This run uses the IHP SG13G2 PDK with a modified .lib file. The gates' delay, capacitance and power values were changed, so the results differ from those of the original IHP SG13G2. The other PDK files (.lef, .gds, wire RC) are unchanged.

$ cat src/rtl/approx_mult_pipe.sv
// Three-stage unsigned multiplier with a per-transaction exact/approximate mode.
// Approximate mode ORs each of the low APPROX_COLS product columns instead of summing them.
module approx_mult_pipe #(
    parameter int WIDTH       = 8,
    parameter int APPROX_COLS = 4
) (
    input  logic               clk,
    input  logic               rst,
    input  logic               in_valid,
    output logic               in_ready,
    input  logic [WIDTH-1:0]   num1,
    input  logic [WIDTH-1:0]   num2,
    input  logic               approx_en,
    output logic               out_valid,
    input  logic               out_ready,
    output logic [2*WIDTH-1:0] w,
    output logic               out_approx
);

    localparam int PW   = 2 * WIDTH;
    localparam int HALF = WIDTH / 2;

    logic          advance_s;
    logic [PW-1:0] approx_mask_s;
    logic [PW-1:0] row_s;

    logic [PW-1:0] s1_lo_d, s1_hi_d, s1_l_d;
    logic [PW-1:0] s1_lo_q, s1_hi_q, s1_l_q;
    logic          s1_valid_q, s1_approx_q;

    logic [PW-1:0] s2_sum_d, s2_carry_d, s2_maj_s;
    logic [PW-1:0] s2_sum_q, s2_carry_q;
    logic          s2_valid_q, s2_approx_q;

    logic [PW-1:0] w_d;

    // The whole pipe moves together; only the output stage can stall it.
    assign advance_s = !out_valid || out_ready;
    assign in_ready  = advance_s || rst;

    // S1: partial-product rows, low columns diverted to the OR row in approximate mode.
    always_comb begin
        approx_mask_s = '0;
        row_s         = '0;
        s1_lo_d       = '0;
        s1_hi_d       = '0;
        s1_l_d        = '0;
        for (int c = 0; c < PW; c++) begin
            approx_mask_s[c] = approx_en && (c < APPROX_COLS);
        end
        for (int j = 0; j < WIDTH; j++) begin
            row_s  = {{WIDTH{1'b0}}, num1 & {WIDTH{num2[j]}}} << j;
            s1_l_d = s1_l_d | (row_s & approx_mask_s);
            row_s  = row_s & ~approx_mask_s;
            if (j < HALF) begin
                s1_lo_d = s1_lo_d + row_s;
            end else begin
                s1_hi_d = s1_hi_d + row_s;
            end
        end
    end

    // S2: 3:2 carry-save compression of the two half sums and the OR row.
    always_comb begin
        s2_maj_s   = (s1_lo_q & s1_hi_q) | (s1_lo_q & s1_l_q) | (s1_hi_q & s1_l_q);
        s2_sum_d   = s1_lo_q ^ s1_hi_q ^ s1_l_q;
        s2_carry_d = {s2_maj_s[PW-2:0], 1'b0};
    end

    // S3: final carry-propagate add.
    always_comb begin
        w_d = s2_sum_q + s2_carry_q;
    end

    // Valid bits and output registers, cleared by reset, frozen while stalled.
    always_ff @(posedge clk) begin
        if (rst) begin
            s1_valid_q <= 1'b0;
            s2_valid_q <= 1'b0;
            out_valid  <= 1'b0;
            w          <= '0;
            out_approx <= 1'b0;
        end else if (advance_s) begin
            s1_valid_q <= in_valid;
            s2_valid_q <= s1_valid_q;
            out_valid  <= s2_valid_q;
            w          <= w_d;
            out_approx <= s2_approx_q;
        end else begin
            s1_valid_q <= s1_valid_q;
            s2_valid_q <= s2_valid_q;
            out_valid  <= out_valid;
            w          <= w;
            out_approx <= out_approx;
        end
    end

    // Intermediate datapath registers; their contents only matter behind a valid bit.
    always_ff @(posedge clk) begin
        if (advance_s) begin
            s1_lo_q     <= s1_lo_d;
            s1_hi_q     <= s1_hi_d;
            s1_l_q      <= s1_l_d;
            s1_approx_q <= approx_en;
            s2_sum_q    <= s2_sum_d;
            s2_carry_q  <= s2_carry_d;
            s2_approx_q <= s1_approx_q;
        end else begin
            s1_lo_q     <= s1_lo_q;
            s1_hi_q     <= s1_hi_q;
            s1_l_q      <= s1_l_q;
            s1_approx_q <= s1_approx_q;
            s2_sum_q    <= s2_sum_q;
            s2_carry_q  <= s2_carry_q;
            s2_approx_q <= s2_approx_q;
        end
    end

endmodule

$ cat config.mk
export PLATFORM = ihp-sg13g2
export DESIGN_NAME = approx_mult_pipe
export DESIGN_NICKNAME = d
export VERILOG_FILES = /design/src/rtl/approx_mult_pipe.sv
export SDC_FILE = /design/constraint.sdc
export NUM_CORES = 1
export LEC_CHECK = 0
export ABC_AREA = 1
export BUFFER_PORTS_ARGS = -buffer_cell sg13g2_buf_4
export CORE_UTILIZATION = 45
export DETAILED_ROUTE_END_ITERATION = 16
export GPL_TIMING_DRIVEN = 0
export LIB_FILES = /design/modified/sg13g2_stdcell_typ_1p20V_25C.lib
export REMOVE_ABC_BUFFERS = 1
export SYNTH_ARGS = -nofsm -noshare
export SYNTH_HDL_FRONTEND = slang
export SYNTH_SLANG_ARGS = --single-unit
$ cat constraint.sdc
create_clock -name clk -period 2.89 [get_ports clk]
set_input_delay 0.578 -clock clk [delete_from_list [all_inputs] [get_ports clk]]
set_output_delay 0.578 -clock clk [all_outputs]
set_load 0.005 [all_outputs]
$ cat ihp-sg13g2_excerpts/config.mk
# Some lines of ihp-sg13g2/config.mk
# The design's config.mk overrides what is set with ?=.
export DONT_USE_CELLS += \
sg13g2_lgcp_1 \
sg13g2_sighold \
sg13g2_slgcp_1 \
sg13g2_dfrbp_2
export CORE_MARGIN ?= 17.5
export PLACE_DENSITY ?= 0.65
export MIN_ROUTING_LAYER    ?= Metal2
export MAX_ROUTING_LAYER    ?= Metal5
$ cat ihp-sg13g2_excerpts/tech.lef
# Some lines of ihp-sg13g2/lef/sg13g2_tech.lef
LAYER Metal1
  TYPE ROUTING ;
  DIRECTION HORIZONTAL ;
  PITCH 0.42 ;
  WIDTH 0.16 ;
END Metal1
LAYER Metal2
  TYPE ROUTING ;
  DIRECTION VERTICAL ;
  PITCH 0.48 ;
  WIDTH 0.20 ;
END Metal2
LAYER Metal3
  TYPE ROUTING ;
  DIRECTION HORIZONTAL ;
  PITCH 0.42 ;
  WIDTH 0.20 ;
END Metal3
LAYER Metal4
  TYPE ROUTING ;
  DIRECTION VERTICAL ;
  PITCH 0.48 ;
  WIDTH 0.20 ;
END Metal4
LAYER Metal5
  TYPE ROUTING ;
  DIRECTION HORIZONTAL ;
  PITCH 0.42 ;
  WIDTH 0.20 ;
END Metal5
# Some lines of ihp-sg13g2/lef/sg13g2_stdcell.lef
SITE CoreSite
  CLASS CORE ;
  SIZE 0.48 BY 3.78 ;
END CoreSite
$ cat ihp-sg13g2_excerpts/setRC.tcl
# Some lines of ihp-sg13g2/setRC.tcl
# Resistance in kohm and capacitance in pF, per um of wire. Final timing uses extracted values instead.
set_layer_rc -layer Metal2 -resistance 2.53519E-03 -capacitance 1.69121E-04
set_layer_rc -layer Metal3 -resistance 1.54329E-03 -capacitance 1.82832E-04
set_layer_rc -layer Metal4 -resistance 6.31424E-04 -capacitance 1.66454E-04
set_layer_rc -layer Metal5 -resistance 6.84051E-04 -capacitance 8.57431E-05
set_wire_rc -signal -resistance 2.07259E-03 -capacitance 1.73072E-04
set_wire_rc -clock -resistance 2.48603E-03 -capacitance 1.44812E-04
$ cat ihp-sg13g2_excerpts/modified/cells.lib
/* Modified .lib (not the original IHP SG13G2 values) */
/* Excerpt of the modified library that the flow read. Cells: for some kinds of gate, the type with
   the most instances after synthesis. Some cells of the worst setup path after synthesis are
   included. Delay tables are given for some arcs of that path, cut to the rows and columns near its
   slews and loads. Of an arc's conditions, only those that set its delay on the path are kept. The
   other tables are samples, cut to their first index points. Everything else is left out. */
/* /design/modified/sg13g2_stdcell_typ_1p20V_25C.lib (modified) */
library (sg13g2_stdcell_typ_1p20V_25C) {
  delay_model : table_lookup;
  capacitive_load_unit (1,pf);
  leakage_power_unit : "1pW";
  time_unit : "1ns";
  voltage_unit : "1V";
  nom_voltage : 1.2;
  power_lut_template (POWER_7x7ds1) {
    variable_1 : input_transition_time;
    variable_2 : total_output_net_capacitance;
  }
  lu_table_template (TIMING_DELAY_7x7ds1) {
    variable_1 : input_net_transition;
    variable_2 : total_output_net_capacitance;
  }
  power_lut_template (passive_POWER_7x1ds1) {
    variable_1 : input_transition_time;
  }
  cell (sg13g2_a21oi_1) {
    area : 9.072;
    cell_leakage_power : 50.3699;
    pin (Y) {
      direction : "output";
      function : "!((A1*A2)+B1)";
      max_capacitance : 0.3;
      timing () {
        related_pin : "A1";
        timing_sense : negative_unate;
        timing_type : combinational;
        cell_rise (TIMING_DELAY_7x7ds1) {
          index_1 ("0.0186, 0.0966, 0.174");
          index_2 ("0.001, 0.0234, 0.039");
          values ( \
            "0.055354, 0.21087, 0.317108", \
            "0.0857244, 0.249171, 0.35591", \
            "0.102349, 0.281373, 0.389471" \
          );
        }
      }
    }
    pin (A1) {
      direction : "input";
      capacitance : 0.00235086;
    }
    pin (A2) {
      direction : "input";
      capacitance : 0.0023786;
    }
    pin (B1) {
      direction : "input";
      capacitance : 0.00224507;
    }
  }
  cell (sg13g2_and2_1) {
    area : 9.072;
    cell_leakage_power : 64.6767;
    pin (X) {
      direction : "output";
      function : "(A*B)";
      max_capacitance : 0.3;
      timing () {
        related_pin : "A";
        timing_sense : positive_unate;
        timing_type : combinational;
        cell_rise (TIMING_DELAY_7x7ds1) {
          index_1 ("0.0186, 0.0966, 0.174");
          index_2 ("0.001, 0.0234, 0.039");
          values ( \
            "0.0722643, 0.147239, 0.194876", \
            "0.107351, 0.183387, 0.23094", \
            "0.130376, 0.207313, 0.255112" \
          );
        }
      }
    }
    pin (A) {
      direction : "input";
      capacitance : 0.00261884;
    }
    pin (B) {
      direction : "input";
      capacitance : 0.0026122;
    }
  }
  cell (sg13g2_buf_1) {
    area : 7.2576;
    cell_leakage_power : 39.7141;
    pin (X) {
      direction : "output";
      function : "A";
      max_capacitance : 0.3;
    }
    pin (A) {
      direction : "input";
      capacitance : 0.00160701;
    }
  }
  cell (sg13g2_buf_8) {
    area : 23.5872;
    pin (X) {
      direction : "output";
      function : "A";
      max_capacitance : 2.4;
      timing () {
        related_pin : "A";
        timing_sense : positive_unate;
        timing_type : combinational;
        cell_fall (TIMING_DELAY_7x7ds1) {
          index_1 ("0.0186, 0.0966");
          index_2 ("0.001, 0.1872");
          values ( \
            "0.0907788, 0.185161", \
            "0.144285, 0.240409" \
          );
        }
      }
    }
    pin (A) {
      direction : "input";
      capacitance : 0.0060817;
    }
  }
  cell (sg13g2_dfrbpq_1) {
    area : 48.9888;
    cell_leakage_power : 296.099;
    pin (Q) {
      direction : "output";
      function : "IQ";
      max_capacitance : 0.3;
      timing () {
        related_pin : "CLK";
        timing_sense : non_unate;
        timing_type : rising_edge;
        cell_rise (TIMING_DELAY_7x7ds1) {
          index_1 ("0.0186, 0.0966, 0.174");
          index_2 ("0.001, 0.0234, 0.039");
          values ( \
            "0.268857, 0.381076, 0.45558", \
            "0.333479, 0.446687, 0.52139", \
            "0.377629, 0.49063, 0.565314" \
          );
        }
      }
    }
    pin (CLK) {
      direction : "input";
      capacitance : 0.00202187;
      internal_power () {
        rise_power (passive_POWER_7x1ds1) {
          index_1 ("0.0186, 0.0966");
          values ( \
            "0.0121515, 0.0117266" \
          );
        }
      }
    }
    pin (D) {
      direction : "input";
      capacitance : 0.00103632;
    }
    pin (RESET_B) {
      direction : "input";
      capacitance : 0.00371326;
    }
    ff (IQ,IQN) {
      clear : "RESET_B'";
      clocked_on : "CLK";
      next_state : "D";
    }
  }
  cell (sg13g2_inv_1) {
    area : 5.4432;
    cell_leakage_power : 30.2415;
    pin (Y) {
      direction : "output";
      function : "!(A)";
      max_capacitance : 0.3;
    }
    pin (A) {
      direction : "input";
      capacitance : 0.00220794;
    }
  }
  cell (sg13g2_inv_2) {
    area : 7.2576;
    pin (Y) {
      direction : "output";
      function : "!(A)";
      max_capacitance : 0.6;
      timing () {
        related_pin : "A";
        timing_sense : negative_unate;
        timing_type : combinational;
        cell_fall (TIMING_DELAY_7x7ds1) {
          index_1 ("0.0186, 0.0966");
          index_2 ("0.001, 0.0468, 0.078");
          values ( \
            "0.0228397, 0.0946003, 0.140126", \
            "0.0451679, 0.154769, 0.204653" \
          );
        }
      }
    }
    pin (A) {
      direction : "input";
      capacitance : 0.00436966;
    }
  }
  cell (sg13g2_mux2_1) {
    area : 18.144;
    cell_leakage_power : 120.706;
    pin (X) {
      direction : "output";
      function : "(!S*A0)+(S*A1)";
      max_capacitance : 0.3;
      timing () {
        related_pin : "A0";
        timing_sense : positive_unate;
        timing_type : combinational;
        cell_rise (TIMING_DELAY_7x7ds1) {
          index_1 ("0.0186, 0.0966");
          index_2 ("0.001, 0.0234, 0.039");
          values ( \
            "0.132974, 0.251837, 0.32655", \
            "0.192748, 0.312171, 0.387047" \
          );
        }
      }
    }
    pin (A0) {
      direction : "input";
      capacitance : 0.00297519;
    }
    pin (A1) {
      direction : "input";
      capacitance : 0.00308653;
    }
    pin (S) {
      direction : "input";
      capacitance : 0.00540383;
    }
  }
  cell (sg13g2_nand2_1) {
    area : 7.2576;
    cell_leakage_power : 56.0595;
    pin (Y) {
      direction : "output";
      function : "!(A*B)";
      max_capacitance : 0.3;
      internal_power () {
        related_pin : "B";
        rise_power (POWER_7x7ds1) {
          index_1 ("0.0186, 0.0966, 0.174");
          index_2 ("0.001, 0.0234");
          values ( \
            "0.00201406, 0.00216639", \
            "0.00185655, 0.00202584", \
            "0.00197667, 0.00196217" \
          );
        }
      }
    }
    pin (A) {
      direction : "input";
      capacitance : 0.00256848;
    }
    pin (B) {
      direction : "input";
      capacitance : 0.00265053;
    }
  }
  cell (sg13g2_nand2_2) {
    area : 10.8864;
    pin (Y) {
      direction : "output";
      function : "!(A*B)";
      max_capacitance : 0.6;
      timing () {
        related_pin : "B";
        timing_sense : negative_unate;
        timing_type : combinational;
        cell_rise (TIMING_DELAY_7x7ds1) {
          index_1 ("0.0186, 0.0966, 0.174");
          index_2 ("0.001, 0.0468");
          values ( \
            "0.0248588, 0.0912279", \
            "0.0492604, 0.134839", \
            "0.0618114, 0.169726" \
          );
        }
      }
    }
    pin (A) {
      direction : "input";
      capacitance : 0.00497654;
    }
    pin (B) {
      direction : "input";
      capacitance : 0.00508469;
    }
  }
  cell (sg13g2_nor2_1) {
    area : 7.2576;
    cell_leakage_power : 32.3402;
    pin (Y) {
      direction : "output";
      function : "!(A+B)";
      max_capacitance : 0.3;
      internal_power () {
        related_pin : "B";
        rise_power (POWER_7x7ds1) {
          index_1 ("0.0186, 0.0966, 0.174");
          index_2 ("0.001, 0.0234, 0.039");
          values ( \
            "0.00152439, 0.00180951, 0.00181122", \
            "0.00146746, 0.00163666, 0.0016609", \
            "0.00157262, 0.00162156, 0.00163455" \
          );
        }
      }
    }
    pin (A) {
      direction : "input";
      capacitance : 0.0026758;
    }
    pin (B) {
      direction : "input";
      capacitance : 0.00256877;
    }
  }
  cell (sg13g2_nor2_2) {
    area : 10.8864;
    pin (Y) {
      direction : "output";
      function : "!(A+B)";
      max_capacitance : 0.3;
      timing () {
        related_pin : "B";
        timing_sense : negative_unate;
        timing_type : combinational;
        cell_fall (TIMING_DELAY_7x7ds1) {
          index_1 ("0.0186, 0.0966, 0.174");
          index_2 ("0.001, 0.0234, 0.039");
          values ( \
            "0.0183741, 0.0442777, 0.0605011", \
            "0.035929, 0.0809563, 0.101779", \
            "0.0451811, 0.104964, 0.131599" \
          );
        }
      }
    }
    pin (A) {
      direction : "input";
      capacitance : 0.00510692;
    }
    pin (B) {
      direction : "input";
      capacitance : 0.0049318;
    }
  }
  cell (sg13g2_o21ai_1) {
    area : 9.072;
    cell_leakage_power : 48.1232;
    pin (Y) {
      direction : "output";
      function : "!((A1+A2)*B1)";
      max_capacitance : 0.3;
      timing () {
        related_pin : "A2";
        timing_sense : negative_unate;
        timing_type : combinational;
        cell_rise (TIMING_DELAY_7x7ds1) {
          index_1 ("0.0186, 0.0966");
          index_2 ("0.001, 0.0234");
          values ( \
            "0.0555596, 0.205546", \
            "0.0835025, 0.239392" \
          );
        }
      }
    }
    pin (A1) {
      direction : "input";
      capacitance : 0.0034727;
    }
    pin (A2) {
      direction : "input";
      capacitance : 0.00344082;
    }
    pin (B1) {
      direction : "input";
      capacitance : 0.00330592;
    }
  }
  cell (sg13g2_tiehi) {
    area : 7.2576;
    cell_leakage_power : 27.2911;
    pin (L_HI) {
      direction : "output";
      function : "1";
    }
  }
  cell (sg13g2_xor2_1) {
    area : 14.5152;
    cell_leakage_power : 116.435;
    pin (X) {
      direction : "output";
      function : "(A^B)";
      max_capacitance : 0.3;
      timing () {
        related_pin : "B";
        timing_sense : positive_unate;
        timing_type : combinational;
        when : "!A";
        cell_rise (TIMING_DELAY_7x7ds1) {
          index_1 ("0.0186, 0.0966, 0.174");
          index_2 ("0.001, 0.0234, 0.039");
          values ( \
            "0.112288, 0.305021, 0.438326", \
            "0.159264, 0.355254, 0.489688", \
            "0.191202, 0.387306, 0.521724" \
          );
        }
      }
    }
    pin (A) {
      direction : "input";
      capacitance : 0.00517074;
    }
    pin (B) {
      direction : "input";
      capacitance : 0.00462205;
    }
  }
}
Results with the modified .lib:
* Word-level counts from Yosys, hierarchy flattened
Cells that the tools add are included.
** Storage, ports and cells
- Register bits :: 100
- Logic and storage cells :: 61
** Cells by class
- Add/sub/neg operators :: 7
- Bitwise logic cells :: 39
- Reductions and logical operators :: 3
** Operators with widths (count)
- $add A16 B16 Y16 :: 7
- $and A8 B8 Y8 :: 8
- $and A15 B15 Y15 :: 3
- $or A15 B15 Y15 :: 2
- $and A10 B16 Y16 :: 1
- $and A11 B16 Y16 :: 1
- $and A12 B16 Y16 :: 1
- $and A13 B16 Y16 :: 1
- $and A14 B16 Y16 :: 1
- $and A15 B16 Y16 :: 1
- $and A8 B16 Y16 :: 1
- $and A9 B16 Y16 :: 1
- $not A4 Y16 :: 1
- $xor A16 B15 Y16 :: 1
- $xor A16 B16 Y16 :: 1
- $and A15 B4 Y15 :: 1
- $or A14 B15 Y15 :: 1
- $and A14 B4 Y14 :: 1
- $or A13 B14 Y14 :: 1
- $and A13 B4 Y13 :: 1
- $or A12 B13 Y13 :: 1
- $and A12 B4 Y12 :: 1
- $or A11 B12 Y12 :: 1
- $and A11 B4 Y11 :: 1
- other kinds (8) :: 9

* Depth between registers and ports, before layout
- Word-level depth :: 9
- Mapped depth :: 28

* Worst setup path before layout
Ideal clock, no wire load.
- Path kind :: input to register
- Start :: input port num1[7]
- End :: register s1_hi_q[13]
- Setup time :: 0.221 ns
- Data arrival time :: 2.082 ns
- Required time :: 2.669 ns
- Path slack :: 0.587 ns
- Stages on the path :: 15
- Buffers on the path :: 1
- Cells stage by stage :: buf_8 nand2_2 xor2_1 xor2_1 xnor2_1 xnor2_1 nor2b_2 nor2_2 inv_2 nor2_2 nor2_2 nor2b_2 nor2_2 xnor2_1 o21ai_1
** On the way
- Longest elaborated chain between the ends :: 5
- Elaborated cells between the ends (all ways) :: 9
- Those cells by class :: add/sub (3); bitwise (6)
** RTL lines
- from (decl) :: RTL line 11 : input logic [WIDTH-1:0] num1,
- $and A8 B8 Y8 :: RTL line 52 : row_s = {{WIDTH{1'b0}}, num1 & {WIDTH{num2[j]}}} << j;
- $and A12 B16 Y16 or $and A13 B16 Y16 (tied branches) :: RTL line 54 : row_s = row_s & ~approx_mask_s;
- $add A16 B16 Y16 :: RTL line 58 : s1_hi_d = s1_hi_d + row_s;
- $add A16 B16 Y16 * (2 in series) :: RTL line 58
- to (signal assigned) :: RTL line 102 : s1_hi_q <= s1_hi_d;
- to (signal assigned) :: RTL line 110 : s1_hi_q <= s1_hi_q;
- to (decl) :: RTL line 28 : logic [PW-1:0] s1_lo_q, s1_hi_q, s1_l_q;
Every way passes the cells marked *; elsewhere a longest branch is shown, timed or not.
A chain may end at the register's enable or synchronous reset.

* Worst setup path in the final report
- Start :: register out_valid
- End :: output port in_ready
** On the way
- Longest elaborated chain between the ends :: 3
** RTL lines
- from (decl) :: RTL line 14 : output logic out_valid,
- from (signal assigned) :: RTL line 86 : out_valid <= s2_valid_q;
- from (signal assigned) :: RTL line 92 : out_valid <= out_valid;
- $logic_not A1 Y1 :: RTL line 38 : assign advance_s = !out_valid || out_ready;
- $logic_or A1 B1 Y1 :: RTL line 38
- $logic_or A1 B1 Y1 :: RTL line 39 : assign in_ready = advance_s || rst;
- to (decl) :: RTL line 10 : output logic in_ready,
Every way passes these cells.

* Use of the excerpt's cells after synthesis
** Instances and area
- nor2_1 :: count 159, area 1154.0 sq um
- nand2_1 :: count 132, area 958.0 sq um
- inv_1 :: count 115, area 626.0 sq um
- o21ai_1 :: count 79, area 716.7 sq um
- dfrbpq_1 :: count 78, area 3821.1 sq um
- a21oi_1 :: count 48, area 435.5 sq um
- xor2_1 :: count 23, area 333.8 sq um
- nor2_2 :: count 14, area 152.4 sq um
- buf_1 :: count 13, area 94.3 sq um
- buf_8 :: count 8, area 188.7 sq um
- and2_1 :: count 5, area 45.4 sq um
- nand2_2 :: count 3, area 32.7 sq um
- inv_2 :: count 3, area 21.8 sq um
- mux2_1 :: count 1, area 18.1 sq um
- tiehi :: count 1, area 7.3 sq um
- other types (15) :: count 131, area 1489.4 sq um
- all cells :: count 813, area 10095.1 sq um

* Cell delays on the worst setup path before layout
Ideal clock, no wire load.
** Start of the path
- Path kind :: input to register
- Arrival at the input port :: 0.5780 ns
** Arcs
- buf_8 :: timing arc A to X, transitions fall to fall, input transition 0.0000 ns, fanout 6, load 0.0172 pF, arc delay 0.0862 ns, arrival at the output 0.6642 ns
- nand2_2 :: timing arc B to Y, transitions fall to rise, input transition 0.0309 ns, fanout 1, load 0.0047 pF, arc delay 0.0343 ns, arrival at the output 0.6985 ns
- xor2_1 :: timing arc B to X, transitions rise to rise, input transition 0.0255 ns, fanout 2, load 0.0071 pF, arc delay 0.1690 ns, arrival at the output 0.8675 ns
- xor2_1 :: timing arc B to X, transitions rise to rise, input transition 0.1311 ns, fanout 2, load 0.0066 pF, arc delay 0.2227 ns, arrival at the output 1.0902 ns
- xnor2_1 :: timing arc B to Y, transitions rise to rise, input transition 0.1289 ns, fanout 3, load 0.0114 pF, arc delay 0.2272 ns, arrival at the output 1.3174 ns
- xnor2_1 :: timing arc B to Y, transitions rise to rise, input transition 0.2042 ns, fanout 1, load 0.0051 pF, arc delay 0.2106 ns, arrival at the output 1.5280 ns
- nor2b_2 :: timing arc A to Y, transitions rise to fall, input transition 0.1525 ns, fanout 3, load 0.0130 pF, arc delay 0.0679 ns, arrival at the output 1.5958 ns
- nor2_2 :: timing arc A to Y, transitions fall to rise, input transition 0.0479 ns, fanout 2, load 0.0097 pF, arc delay 0.0699 ns, arrival at the output 1.6657 ns
- inv_2 :: timing arc A to Y, transitions rise to fall, input transition 0.0557 ns, fanout 1, load 0.0048 pF, arc delay 0.0409 ns, arrival at the output 1.7066 ns
- nor2_2 :: timing arc B to Y, transitions fall to rise, input transition 0.0266 ns, fanout 2, load 0.0077 pF, arc delay 0.0502 ns, arrival at the output 1.7568 ns
- nor2_2 :: timing arc B to Y, transitions rise to fall, input transition 0.0472 ns, fanout 1, load 0.0048 pF, arc delay 0.0305 ns, arrival at the output 1.7873 ns
- nor2b_2 :: timing arc A to Y, transitions fall to rise, input transition 0.0276 ns, fanout 2, load 0.0077 pF, arc delay 0.0495 ns, arrival at the output 1.8368 ns
- nor2_2 :: timing arc B to Y, transitions rise to fall, input transition 0.0474 ns, fanout 2, load 0.0094 pF, arc delay 0.0372 ns, arrival at the output 1.8739 ns
- xnor2_1 :: timing arc B to Y, transitions fall to fall, input transition 0.0295 ns, fanout 1, load 0.0032 pF, arc delay 0.1284 ns, arrival at the output 2.0024 ns
- o21ai_1 :: timing arc A2 to Y, transitions fall to rise, input transition 0.0864 ns, fanout 1, load 0.0010 pF, arc delay 0.0800 ns, arrival at the output 2.0824 ns
** End of the path
- Data arrival time :: 2.0824 ns
- Required time :: 2.6693 ns
- Path slack :: 0.5869 ns

Results with the modified .lib:
==> impl_metrics.env <==
export IMPL_status="complete, but fails checks"
export IMPL_violations="max-fanout violations"
export IMPL_dpl_cell_area_sq_mm=0.0110
export IMPL_worst_pin_slew_ns=0.263
export IMPL_clock_root_buffer="buf_8"
export IMPL_postCtsHoldBufs=0
export IMPL_gr_usage_metal4=0
export IMPL_use_metal2=0.162
export IMPL_syn_inst=813
export IMPL_grt_overflow=0
export IMPL_crit_top_cell="buf_4"
export IMPL_start_kind="flip-flop"
export IMPL_portBuffers=39
export IMPL_groute_usage_overall=0.0689
export IMPL_clock_path_buffers=2
export IMPL_gr_usage_metal3=0.118
export IMPL_cap_violations=0
export IMPL_nWellTaps=0
export IMPL_seq_area_frac_synth=0.379
export IMPL_r2r_start="s2_sum_q[2]$_DFFE_PP_"
export IMPL_cts_clk_slew_worst_paths_ns=0.04
export IMPL_worst_skew_pair_late_latency_ns=0.38
export IMPL_area_delta_synth_final_pct=16.6
export IMPL_num_nets_final=962
export IMPL_rsz0062_at_grt="false"
export IMPL_clock_sinks=78
export IMPL_vdd_drop_max_uv=3900
export IMPL_p_per_area_mw_per_mm2=302
export IMPL_drive_gt1_frac=0.105
export IMPL_worstPathCellList="nor2b_1, buf_2, buf_4, inv_2, buf_4, buf_4, nor2_1, inv_2, buf_4"
export IMPL_die_x_microns=185
export IMPL_p_total_mw=3.55
export IMPL_top_usage_layer="Metal2"
export IMPL_dieArea_sq_mm=0.0341
export IMPL_stdcell_area_sq_mm=0.0118
export IMPL_yosys_warnings=1
export IMPL_viasPerCell=5.18
export IMPL_gp_congestion=0.509
export IMPL_worst_r2r_cell_count=19
export IMPL_fanout_violations=1
export IMPL_drv_slew=0
export IMPL_die_y_microns=185
export IMPL_hold_path_end="out_valid$_SDFFE_PP0P_"
export IMPL_hold_viol_final=0
export IMPL_r2r_end="w[12]$_SDFFE_PP0P_"
export IMPL_dr_pass1_iters=4
export IMPL_syn_area_sq_mm=0.0101
export IMPL_p_leak_nw=325
export IMPL_cp_max_fo=8
export IMPL_critPathRequiredTime_ns=2.31
export IMPL_antenna_found_initial=0
export IMPL_ys_ff_latch=78
export IMPL_synth_distinct_cells=30
export IMPL_setup_tns_ns=0
export IMPL_ctsHtreeMaxLevel=4
export IMPL_num_rows=39
export IMPL_hold_path_class="in -> reg"
export IMPL_preCtsSetupSlack_ns=-0.415
export IMPL_critPathLaunch="out_valid$_SDFFE_PP0P_"
export IMPL_vias=4876
export IMPL_cts_setup_buffers=0
export IMPL_crit_type="reg -> out"
export IMPL_tritoncts="done"
export IMPL_grt_pass1_vias=5178
export IMPL_finClkSkew_ns=0.00536
export IMPL_antenna_cells=0
export IMPL_maxSlewHeadroom=0.895
export IMPL_critPathSlowestCell="dfrbpq_1"
export IMPL_setup_slack_ns=0.236
export IMPL_max_stage_delay_ns=0.31
export IMPL_setup_viol_count_final=0
export IMPL_fillers=1345
export IMPL_drt_initial_drc_count=201
export IMPL_hold_path_startpoint="rst"
export IMPL_final_cell_mix="159 x nor2_1, 132 x nand2_1, 115 x inv_1"
export IMPL_min_period_over_period=0.918
export IMPL_reg2reg_setup_slack_ns=0.74
export IMPL_ant_nets=0
export IMPL_coreArea_sq_mm=0.0220
export IMPL_wl_per_cell_microns=16.9
export IMPL_cts_buffers=17
export IMPL_initial_core_util=0.459
export IMPL_dp_hpwl_microns=13100
export IMPL_period_minus_slack_ns=2.65
export IMPL_layout_commonest_cell="nor2_1"
export IMPL_endpoint_kind="output pin"
export IMPL_grt_max_degree=17
export IMPL_avgSynthCellArea_sq_um=12.4
export IMPL_max_freq_ghz=0.377
export IMPL_wl_microns=15900
export IMPL_worstPathArrival_ns=2.08
export IMPL_drc=0
export IMPL_holdPathStages=2
export IMPL_fin_util=0.535
export IMPL_io_pins=40
export IMPL_grt_pass1_wl_microns=27900
-- flip-flops by register name, summed over array words and instances, names as in the netlist --
signal       flops
out_approx       1
out_valid        1
s1_approx_q      1
s1_hi_q         12
s1_l_q           4
s1_lo_q         12
s1_valid_q       1
s2_approx_q      1
s2_carry_q      12
s2_sum_q        16
s2_valid_q       1
w               16
-- cell type report --
| class | count | area [sq um] | share of cell area |
|---|---|---|---|
| multi-input combinational | 589 | 5230 | 0.445 |
| inverter | 119 | 662 | 0.0563 |
| sequential | 78 | 3820 | 0.325 |
| clock inverter | 2 | 10.9 | 0.000925 |
| tie | 78 | 566 | 0.0481 |
| clock buffer | 17 | 749 | 0.0637 |
| timing repair buffer | 58 | 728 | 0.0618 |
-- power breakdown --
group	switching, mW	internal (mW)	total (mW)
sequential	0.0752	1.96	2.03
clock	0.265	0.582	0.847
combinational	0.393	0.281	0.673
total	0.732	2.82	3.55
-- synth_stat cells --
master,n,area (sq um)
a21oi_2,1,14.5
xor2_1,23,334
nor2_1,159,1150
nor3_2,6,98.0
a22oi_1,5,54.2
nor2b_1,28,254
xnor2_1,21,305
a21oi_1,48,435
nand3b_1,5,63.5
nor3_1,24,218
nor2b_2,9,114
nand3_1,11,99.8
nand2_1,132,958
tiehi,1,7.26
buf_16,1,45.4
inv_1,115,626
and2_1,5,45.4
nand2b_1,7,63.5
buf_4,2,29.0
buf_1,13,94.3
buf_2,2,18.1
inv_2,3,21.8
inv_4,1,10.9
buf_8,8,189
nor2_2,14,152
a21o_1,8,102
mux2_1,1,18.1
dfrbpq_1,78,3820
o21ai_1,79,717
nand2_2,3,32.7
-- per-layer routing --
layer / share of wire / routed length, microns
Metal2: 0.50 / 7980
Metal3: 0.48 / 7640
Metal4: 0.020 / 324
Metal5: 0.00031 / 5
-- cell families after synthesis --
family / share of synthesized area
AND/OR/NAND/NOR: 0.322
buffers and inverters: 0.102
AO/OA/AOI/OAI: 0.131
flip-flops: 0.379
XOR/XNOR: 0.0633
multiplexers: 0.00180
other: 0.000719
-- metrics by stage --
stage | instances | hold WS (ns)
2_1_floorplan | 864 | 0.410
3_3_place_gp | 903 | 0.422
3_5_place_dp | 922 | 0.428
4_1_cts | 941 | 0.386
5_1_grt | 941 | 0.384
6_report | 941 | 0.407
-- worst max path at each step --
| stage | to | cells past startpoint |
|---|---|---|
| global placement | in_ready | 6 |
| floorplan | in_ready | 4 |
| finish | in_ready | 9 |
| detailed placement | in_ready | 10 |
| global route | in_ready | 9 |
| CTS | in_ready | 9 |
-- worst max-delay path, delay by kind of cell (launching register included) --
kind | cells | cell delay (ns)
flops | 1 | 0.31
buf+inv | 7 | 1.11
simple gates | 2 | 0.28
-- repair_timing --
action                                 CTS  global route
setup endpoints to repair                1             1
endpoints found under the hold margin    0             0
gates resized for setup                  7             2
Power figures use the tool's default switching activity.
